### config.mk
export PLATFORM = asap7
export DESIGN_NAME = pcre_rep_engine
export DESIGN_NICKNAME = d
export VERILOG_FILES = /design/src/rtl/pcre_engine_pkg.sv /design/src/rtl/pcre_rep_engine_stage.sv /design/src/rtl/pcre_rep_engine.sv
export SDC_FILE = /design/constraint.sdc
export NUM_CORES = 1
export LEC_CHECK = 0
export ABC_AREA = 1
export BUFFER_PORTS_ARGS = -buffer_cell BUFx2_ASAP7_75t_R
export CORE_UTILIZATION = 60
export CORNER = BC
export DETAILED_ROUTE_END_ITERATION = 6
export HOLD_SLACK_MARGIN = 12.0
export PLACE_DENSITY = 0.81
export SLEW_MARGIN = 20
export SYNTH_ARGS = -nofsm -noshare
export SYNTH_HDL_FRONTEND = slang
export SYNTH_SLANG_ARGS = --single-unit
export TNS_END_PERCENT = 10
### constraint.sdc
# times in ps, capacitances in fF
create_clock -name clk -period 220 [get_ports clk]
set_input_delay 55 -clock clk [delete_from_list [all_inputs] [get_ports clk]]
set_output_delay 55 -clock clk [all_outputs]
set_load 10 [all_outputs]
### src/rtl/pcre_engine_pkg.sv
// Shared constants and parameter helpers
// for the PCRE repetition engine.
package pcre_engine_pkg;

  localparam int POS_W      = 16;
  localparam int MAX_STAGES = 8;

  // Pull field idx of width w out of a packed per-stage vector
  function automatic logic [31:0] rep_field(
    input logic [255:0] v,
    input int           idx,
    input int           w
  );
    return 32'((v >> (idx * w)) & ((256'(1) << w) - 256'(1)));
  endfunction

endpackage

### src/rtl/pcre_rep_engine_stage.sv
// One char-class repetition stage:
// active bit plus bounded/unbounded repeat counter.
module rep_stage #(
  parameter int CNT_W = 4
) (
  input  logic             clk,
  input  logic             rst_n,
  input  logic             en,
  input  logic             sod,
  input  logic             cls,
  input  logic             prev_ready,
  input  logic [CNT_W-1:0] min_rep,
  input  logic [CNT_W-1:0] max_rep,
  output logic             act,
  output logic [CNT_W-1:0] cnt,
  output logic             ready
);

  logic             r_act;
  logic [CNT_W-1:0] r_cnt;
  logic             w_unb;
  logic             w_entry;
  logic             w_cont;
  logic             w_sat;
  logic [CNT_W-1:0] w_cnt_nxt;

  assign w_unb   = (max_rep == '0);
  assign w_entry = cls & prev_ready;
  assign w_cont  = cls & r_act & (w_unb | (r_cnt < max_rep));
  assign w_sat   = w_unb & (r_cnt == '1);

  // Continuing wins over a fresh entry; a full bounded run restarts at 1
  always_comb begin
    w_cnt_nxt = '0;
    if (w_cont)
      w_cnt_nxt = w_sat ? r_cnt : r_cnt + 1'b1;
    else if (w_entry)
      w_cnt_nxt = CNT_W'(1);
  end

  // Stage state advances only on accepted payload bytes
  always_ff @(posedge clk or negedge rst_n) begin
    if (!rst_n) begin
      r_act <= 1'b0;
      r_cnt <= '0;
    end else if (sod) begin
      r_act <= 1'b0;
      r_cnt <= '0;
    end else if (en) begin
      r_act <= w_entry | w_cont;
      r_cnt <= w_cnt_nxt;
    end
  end

  assign act   = r_act;
  assign cnt   = r_cnt;
  assign ready = r_act & (r_cnt >= min_rep);

endmodule

### src/rtl/pcre_rep_engine.sv
// Chained char-class repetition matcher with
// sticky match flag and first-match position.
module pcre_rep_engine
  import pcre_engine_pkg::*;
#(
  parameter int                          N_STAGES = 4,
  parameter int                          CNT_W    = 4,
  parameter logic [N_STAGES*CNT_W-1:0]   MIN_REP  = {N_STAGES{CNT_W'(1)}},
  parameter logic [N_STAGES*CNT_W-1:0]   MAX_REP  = '0,
  parameter bit                          ANCHORED = 1'b0
) (
  input  logic                clk,
  input  logic                rst_n,
  input  logic                sod,
  input  logic                en,
  input  logic [N_STAGES-1:0] cls,
  output logic                match,
  output logic                match_pulse,
  output logic [POS_W-1:0]    match_pos,
  output logic                busy
);

  logic [POS_W-1:0]          r_bcnt;
  logic [POS_W-1:0]          r_lidx;
  logic [POS_W-1:0]          r_pos;
  logic                      r_match;
  logic                      r_pulse;
  logic [N_STAGES-1:0]       w_act;
  logic [N_STAGES-1:0]       w_ready;
  logic [N_STAGES-1:0]       w_prev;
  logic [N_STAGES*CNT_W-1:0] w_unused_cnt;
  logic                      w_first;
  logic                      w_last;
  logic                      w_hit;

  assign w_first = (r_bcnt == '0);
  assign w_last  = w_ready[N_STAGES-1];
  assign w_hit   = w_last & ~r_match;

  for (genvar i = 0; i < N_STAGES; i++) begin : g_st
    localparam logic [CNT_W-1:0] L_MIN =
      CNT_W'(rep_field(256'(MIN_REP), i, CNT_W));
    localparam logic [CNT_W-1:0] L_MAX =
      CNT_W'(rep_field(256'(MAX_REP), i, CNT_W));

    if (i == 0) begin : g_head
      assign w_prev[i] = ANCHORED ? w_first : 1'b1;
    end else begin : g_link
      assign w_prev[i] = w_ready[i-1];
    end

    rep_stage #(
      .CNT_W(CNT_W)
    ) u_st (
      .clk       (clk),
      .rst_n     (rst_n),
      .en        (en),
      .sod       (sod),
      .cls       (cls[i]),
      .prev_ready(w_prev[i]),
      .min_rep   (L_MIN),
      .max_rep   (L_MAX),
      .act       (w_act[i]),
      .cnt       (w_unused_cnt[i*CNT_W +: CNT_W]),
      .ready     (w_ready[i])
    );
  end

  // Byte index tracking and end-of-chain match capture
  always_ff @(posedge clk or negedge rst_n) begin
    if (!rst_n) begin
      r_bcnt  <= '0;
      r_lidx  <= '0;
      r_pos   <= '0;
      r_match <= 1'b0;
      r_pulse <= 1'b0;
    end else if (sod) begin
      r_bcnt  <= '0;
      r_lidx  <= '0;
      r_pos   <= '0;
      r_match <= 1'b0;
      r_pulse <= 1'b0;
    end else begin
      r_pulse <= w_hit;
      if (w_hit) begin
        r_match <= 1'b1;
        r_pos   <= r_lidx;
      end
      if (en) begin
        r_lidx <= r_bcnt;
        if (r_bcnt != '1)
          r_bcnt <= r_bcnt + 1'b1;
      end
    end
  end

  assign match       = r_match;
  assign match_pulse = r_pulse;
  assign match_pos   = r_pos;
  assign busy        = |w_act;

endmodule

==> reports/results.tsv, run 1 <==
metric	value	unit
status	finished clean	
reg2reg start	r_bcnt[0]$_DFFE_PN0P_	
Clock Sinks	70	
Core Rows	35	
# DRC	0	
final hold vios	0	
Routed WL	893	um
Core Footprint	91.3	um^2
starting density of the core	61.8	%
vias in the first global route	3427	
warnings from Yosys	1	
Worst Hold Class	in2async	
max cap viols	0	
Tmin final	216	ps
root buffer cell	BUFx2	
Synth Area per Inst	0.139	um^2
Starting DRT DRC Count	65	
power share of the sequential group	41.7	%
I/O Pins	27	
clock network fraction of total power	44.2	%
clock tree buffer depth	2	
Clock Latency Late Sink	49	ps
PD cells	10300	nW/um^2
Synth Instances	407	
Vias	3668	
Internal	0.406	mW
area occupied by multi-input gates	25.3	um^2
routed vias/inst	6.21	
Final setup violation count	0	
Comb pwr share	14.1	%
detailed placer's ending HPWL	690	um
final period utilization	98.1	%
f_max	4640	MHz
Port Buffers	26	
#FFs+latches synth	70	
Crit Path Class	reg2out	
Max Slew Vio Count	0	
crit end category	output pin	
die width	11.7	um
count of cell types in the netlist	28	
LEAKAGE	30.9	nW
CP Launch Type	register	
post-synthesis cell area	56.5	um^2
worst slew pin tran	96.8	ps
WL/cell	1.51	um
CP Data Arrival Time	161	ps
largest net degree at the start of global routing	28	
drt pass-1 iters	3	
setup TNS	0	ps
Seq/Total Area, Yosys	47.0	%
Required @ worst endpoint	165	ps
first-pass GRT wire length	1530	um
n_diodes	0	
Area growth syn-to-layout	15.6	%
CTS tree	done	
Sequential Area	26.5	um^2
Die ar.	137	um^2
total CTS buffers	9	
worst vdd ir	4290	uV
H-tree depth	3	
Worst Setup SP	g_st[3].u_st.act$_DFFE_PN0P_	
Die Y	11.7	um
clock-pin slew on the worst setup and hold paths	29	ps
Final nets	524	
setup slack after layout	4.27	ps
critical path peak fanout	3	
antenna-violating nets left	0	
Fin Clk Skew	5.04	ps
net switching power	0.266	mW
Switching Share	39.6	%
# fillers	496	
GRT Residual Overflow	0	
RSZ-0062 raised after global routing	yes	
worst setup slack after placement	17.5	ps
worst rel slew slack	69.8	%
GP Congestion	0.525	
Total GRT Usage	8.58	%
fraction of layout cells with a size suffix above 1	20.7	%
per-stage QoR:
| stage | util [%] | cells | power, mW | hold WS [ps] | area [um^2] |
|---|---|---|---|---|---|
| 3_3_place_gp | 69.5 | 571 | 0.379 | 40.6 | 63.5 |
| 5_1_grt | 71.5 | 591 | 0.698 | 22.5 | 65.3 |
| 4_1_cts | 71.1 | 587 | 0.672 | 14.0 | 64.9 |
| 6_report | 71.5 | 591 | 0.672 | 22.1 | 65.3 |
| 3_5_place_dp | 69.5 | 571 | 0.381 | 41.2 | 63.5 |
| 2_1_floorplan | - | 476 | 0.359 | 38.1 | 59.5 |
cell usage in the layout (no fill, tap or decap), types with 4 or more instances in the layout:
cell         count
BUFx3           13
NOR2x1          30
BUFx2           35
AND3x1          24
NAND2x2         10
OA211x2          4
TIEHIx1         70
DFFASRHQNx1     70
NOR2x2           4
AO22x1          17
OR4x1            8
OA21x2           8
AOI21x1          5
AND2x2          14
INVx1           77
OAI21x1         29
NAND2x1         46
XOR2x2           7
AO21x1          30
power groups by stage:
| stage | combinational (mW) | clock, mW | sequential, mW |
|---|---|---|---|
| after global placement | 0.0899 | 0 | 0.289 |
| after CTS | 0.0916 | 0.300 | 0.280 |
| after detailed placement | 0.0912 | 0 | 0.289 |
| after floorplan | 0.0707 | 0 | 0.289 |
| after global routing | 0.100 | 0.317 | 0.281 |
| final | 0.0946 | 0.297 | 0.280 |
state kept, by name (all words and copies together) (netlist names):
signal,count
g_st.u_st.act,4
g_st.u_st.cnt,16
match,1
match_pos,16
match_pulse,1
r_bcnt,16
r_lidx,16
cells in the mapped netlist (all sizes together):
| cell type | n | area (um^2) |
|---|---|---|
| INV | 78 | 3.44 |
| DFFASRHQN | 70 | 26.5 |
| NAND2 | 56 | 5.48 |
| NOR2 | 34 | 3.21 |
| AO21 | 30 | 2.62 |
| OAI21 | 29 | 3.38 |
| AND3 | 24 | 2.10 |
| AO22 | 17 | 2.23 |
| AND2 | 14 | 1.22 |
| BUF | 13 | 1.14 |
| OA21 | 8 | 0.816 |
| OR4 | 8 | 0.816 |
| XOR2 | 7 | 1.12 |
| AOI21 | 5 | 0.583 |
| OA211 | 4 | 0.467 |
| AOI22 | 2 | 0.292 |
| NOR3 | 2 | 0.452 |
| OR3 | 2 | 0.175 |
| AND4 | 1 | 0.102 |
| NAND3 | 1 | 0.160 |
| OR2 | 1 | 0.0875 |
| TIEHI | 1 | 0.0437 |
kinds of logic after synthesis:
kind of cell	after synthesis	synth area share, %
AOI/OAI and AO/OA	95	18.4
xor gates and xnor gates	7	1.99
buffers and inverters	91	8.11
DFF	70	47.0
other	1	0.0774
and+or+nand+nor	143	24.4
layer usage:
| metal | up-vias | wire length, um | part of all wire [%] | GRT usage (%) |
|---|---|---|---|---|
| M1 | 1444 | - | - | - |
| M2 | 2013 | 341 | 38 | 20.5 |
| M3 | 192 | 426 | 48 | 16.8 |
| M4 | 19 | 105 | 12 | 2.76 |
| M5 | 0 | 20 | 2.2 | 2.16 |
| M6 | 0 | 0 | 0 | 0 |
| M7 | - | 0 | 0 | 0 |
worst max-delay path, cell delays in order (launching register included):
cell and delay (ps):
DFFASRHQNx1 52, INVx1 12, OR4x1 29, BUFx6f 18
worst paths after layout:
kind                                                    to  slack [ps]  cells past startpoint
max                                                   busy           4                      3
min                        g_st[1].u_st.cnt[2]$_DFFE_PN0P_          22                      2
max reg2reg                          r_bcnt[7]$_DFFE_PN0P_          15                      8
min reg2reg                g_st[0].u_st.cnt[3]$_DFFE_PN0P_          41                      1
max in group asynchronous            r_bcnt[8]$_DFFE_PN0P_         128                      3
min in group clk              g_st[0].u_st.act$_DFFE_PN0P_          31                      3
timing repair:
action / in CTS / in global routing
resized for setup: 1 / 2
hold buffers: 0 / 1
pin swaps: 0 / 0
endpoints found under the hold margin: 0 / 1
endpoints found under the setup margin: 1 / 1
gates cloned: 0 / 0
setup buffers: 0 / 3
final cells by class:
type | count | share of cell area [%]
clock buffers | 10 | 1.36
clock inverters | 6 | 0.826
inverters | 78 | 5.27
multi-input cells | 245 | 38.8
flip-flops and latches | 70 | 40.6
well taps | 70 | 3.13
tie cells | 70 | 4.69
repair buffers | 42 | 5.31
Power figures use the tool's default switching activity.
==> run 2, diff against run 1 <==
Settings changed: CELL_PAD_IN_SITES_DETAIL_PLACEMENT set to 2, CELL_PAD_IN_SITES_GLOBAL_PLACEMENT set to 2, CORE_UTILIZATION 60 to 41, GPL_ROUTABILITY_DRIVEN set to 1, PLACE_DENSITY 0.81 to unset, PLACE_DENSITY_LB_ADDON set to 0.1.
==> run 2 against run 1 <==
Count of clock-buffer cells in the layout increased by 2. Design area increased by 1.6%. Worst hold slack improved by 3.0 ps. Clock skew decreased by 2.1 ps. First-iteration DRC count decreased by 4.6%. Critical endpoint unchanged. Largest cell class unchanged.
==> reports/results.tsv, run 2 (same netlist as run 1, synthesis figures left out) <==
metric	value	unit	change
Worst Hold Class	in2async		
Max Slew Vio Count	0		unchanged
worst vdd ir	3380	uV	-21%
FF-to-FF End	r_bcnt[2]$_DFFE_PN0P_		
Vias	3702		+0.93%
clock-pin slew on the worst setup and hold paths	18	ps	-11 ps
most frequent cells in the layout	INVx1, DFFASRHQNx1, TIEHIx1, NAND2x1		
Final setup violation count	0		unchanged
I/O Pins	27		unchanged
Die Y	13.7	um	+17%
n_diodes	0		unchanged
final hold vios	0		unchanged
# fillers	918		+85%
GP Congestion	0.550		+4.7%
Core Footprint	135	um^2	+48%
commonest non-fill, non-tap cell in the layout	INVx1		
Total GRT Usage	7.48	%	-1.1 points
worst slew pin tran	76.7	ps	-20.1 ps
max cap viols	0		unchanged
die width	13.7	um	+17%
Clock Sinks	70		unchanged
Port Buffers	26		unchanged
Placed Cells	587		+2.8%
Routed WL	1120	um	+25%
LEAKAGE	31.6	nW	+2.3%
Crit Path Class	reg2out		
final period utilization	96.6	%	-1.5 points
total CTS buffers	9		unchanged
antenna-violating nets left	0		unchanged
f_max	4710	MHz	+1.5%
starting density of the core	41.7	%	-20 points
fraction of layout cells with a size suffix above 1	20.7	%	unchanged
H-tree depth	3		unchanged
Fin Clk Skew	2.89	ps	-2.14 ps
PD cells	11400	nW/um^2	+11%
Area growth syn-to-layout	17.4	%	
Final nets	524		unchanged
detailed placer's ending HPWL	875	um	+27%
GRT Residual Overflow	0		unchanged
reg2reg start	r_bcnt[0]$_DFFE_PN0P_		
vias in the first global route	3759		+9.7%
Required @ worst endpoint	165	ps	about the same
routed vias/inst	6.10		-1.7%
CTS tree	done		
WL/cell	1.84	um	+22%
critical path peak fanout	3		unchanged
drt pass-1 iters	4		+1
Clock Latency Late Sink	47	ps	-2 ps
clock tree buffer depth	2		unchanged
# DRC	0		unchanged
worst rel slew slack	76.0	%	+6.3 points
status	finished clean		
crit end category	output pin		
first-pass GRT wire length	1830	um	+20%
Design Power	0.758	mW	+13%
Die ar.	189	um^2	+38%
root buffer cell	BUFx4		
Reg2Reg Setup Slack	16	ps	about the same
Starting DRT DRC Count	62		-4.6%
FF-to-FF path depth	8		unchanged
largest net degree at the start of global routing	33		+18%
Tmin final	213	ps	-3.21 ps
Finished Layout Cells	607		+2.7%
CP Data Arrival Time	158	ps	-3 ps
CP Launch Type	register		
Core Rows	43		+23%
==> run 2: changes by cell type in the layout (fill, tap and decap cells not counted) <==
| cell | delta |
|---|---|
| BUFx6f | +1 |
| BUFx2 | -9 |
| INVx5 | -3 |
| BUFx4 | +9 |
| BUFx3 | -1 |
| BUFx12 | +2 |
| INVx3 | +1 |
==> run 2: worst max-delay path by stage <==
| stage | start | endpoint | slack [ps] |
|---|---|---|---|
| after floorplan | r_bcnt[0]$_DFFE_PN0P_ | r_bcnt[12]$_DFFE_PN0P_ | 32 |
| after global placement | sod | g_st[3].u_st.cnt[1]$_DFFE_PN0P_ | 18 |
| after detailed placement | sod | g_st[3].u_st.cnt[1]$_DFFE_PN0P_ | 13 |
| after CTS | g_st[3].u_st.act$_DFFE_PN0P_ | busy | 0.5 |
| after global routing | g_st[0].u_st.act$_DFFE_PN0P_ | busy | -0.5 |
| final | g_st[3].u_st.act$_DFFE_PN0P_ | busy | 7 |
==> run 2: per-layer routing <==
metal	vias to the layer above	routed length (um)	GRT usage (%)
M7	-	0	0
M6	0	0	0
M5	0	23	2.41
M4	20	40	1.79
M3	76	571	15.6
M2	2162	480	16.7
M1	1444	-	-
==> run 2: what timing repair did <==
action / CTS / global route
endpoints found under the hold margin: 0 / 1
resized for setup: 1 / 0
endpoints found under the setup margin: 1 / 1
hold buffers: 0 / 1
setup buffers: 0 / 3
==> run 2: cell type report <==
type / count / area (um^2) / share of cell area [%]
well taps: 86 / 2.51 / 3.78
tie cells: 70 / 3.06 / 4.62
clock inverters: 4 / 0.306 / 0.462
multi-input cells: 245 / 25.3 / 38.2
repair buffers: 42 / 3.53 / 5.32
inverters: 78 / 3.44 / 5.19
clock buffers: 12 / 1.62 / 2.44
flip-flops and latches: 70 / 26.5 / 40.0
==> run 2: critical path, stage by stage (launching register included) <==
cell and delay (ps):
DFFASRHQNx1 48, INVx1 13, OR4x1 27, BUFx3 21
==> run 2: through the flow <==
stage / setup TNS [ps] / area, um^2 / utilization, % / worst slack (ps) / hold slack [ps]
after global routing: -0.534 / 66.3 / 49.0 / -0.534 / 23.6
final: 0 / 66.3 / 49.0 / 7.48 / 25.1
after detailed placement: 0 / 64.0 / 47.3 / 13.0 / 41.9
after global placement: 0 / 64.0 / 47.3 / 17.9 / 41.5
after CTS: 0 / 66.0 / 48.7 / 0.524 / 14.1
after floorplan: 0 / 59.5 / - / 32.5 / 38.1
==> run 2: report_power, final <==
group | leakage [nW] | internal, mW | switching, mW
registers | 7.02 | 0.274 | 0.00795
clock network | 1.58 | 0.199 | 0.182
logic | 23.0 | 0.0271 | 0.0683
total | 31.6 | 0.499 | 0.259
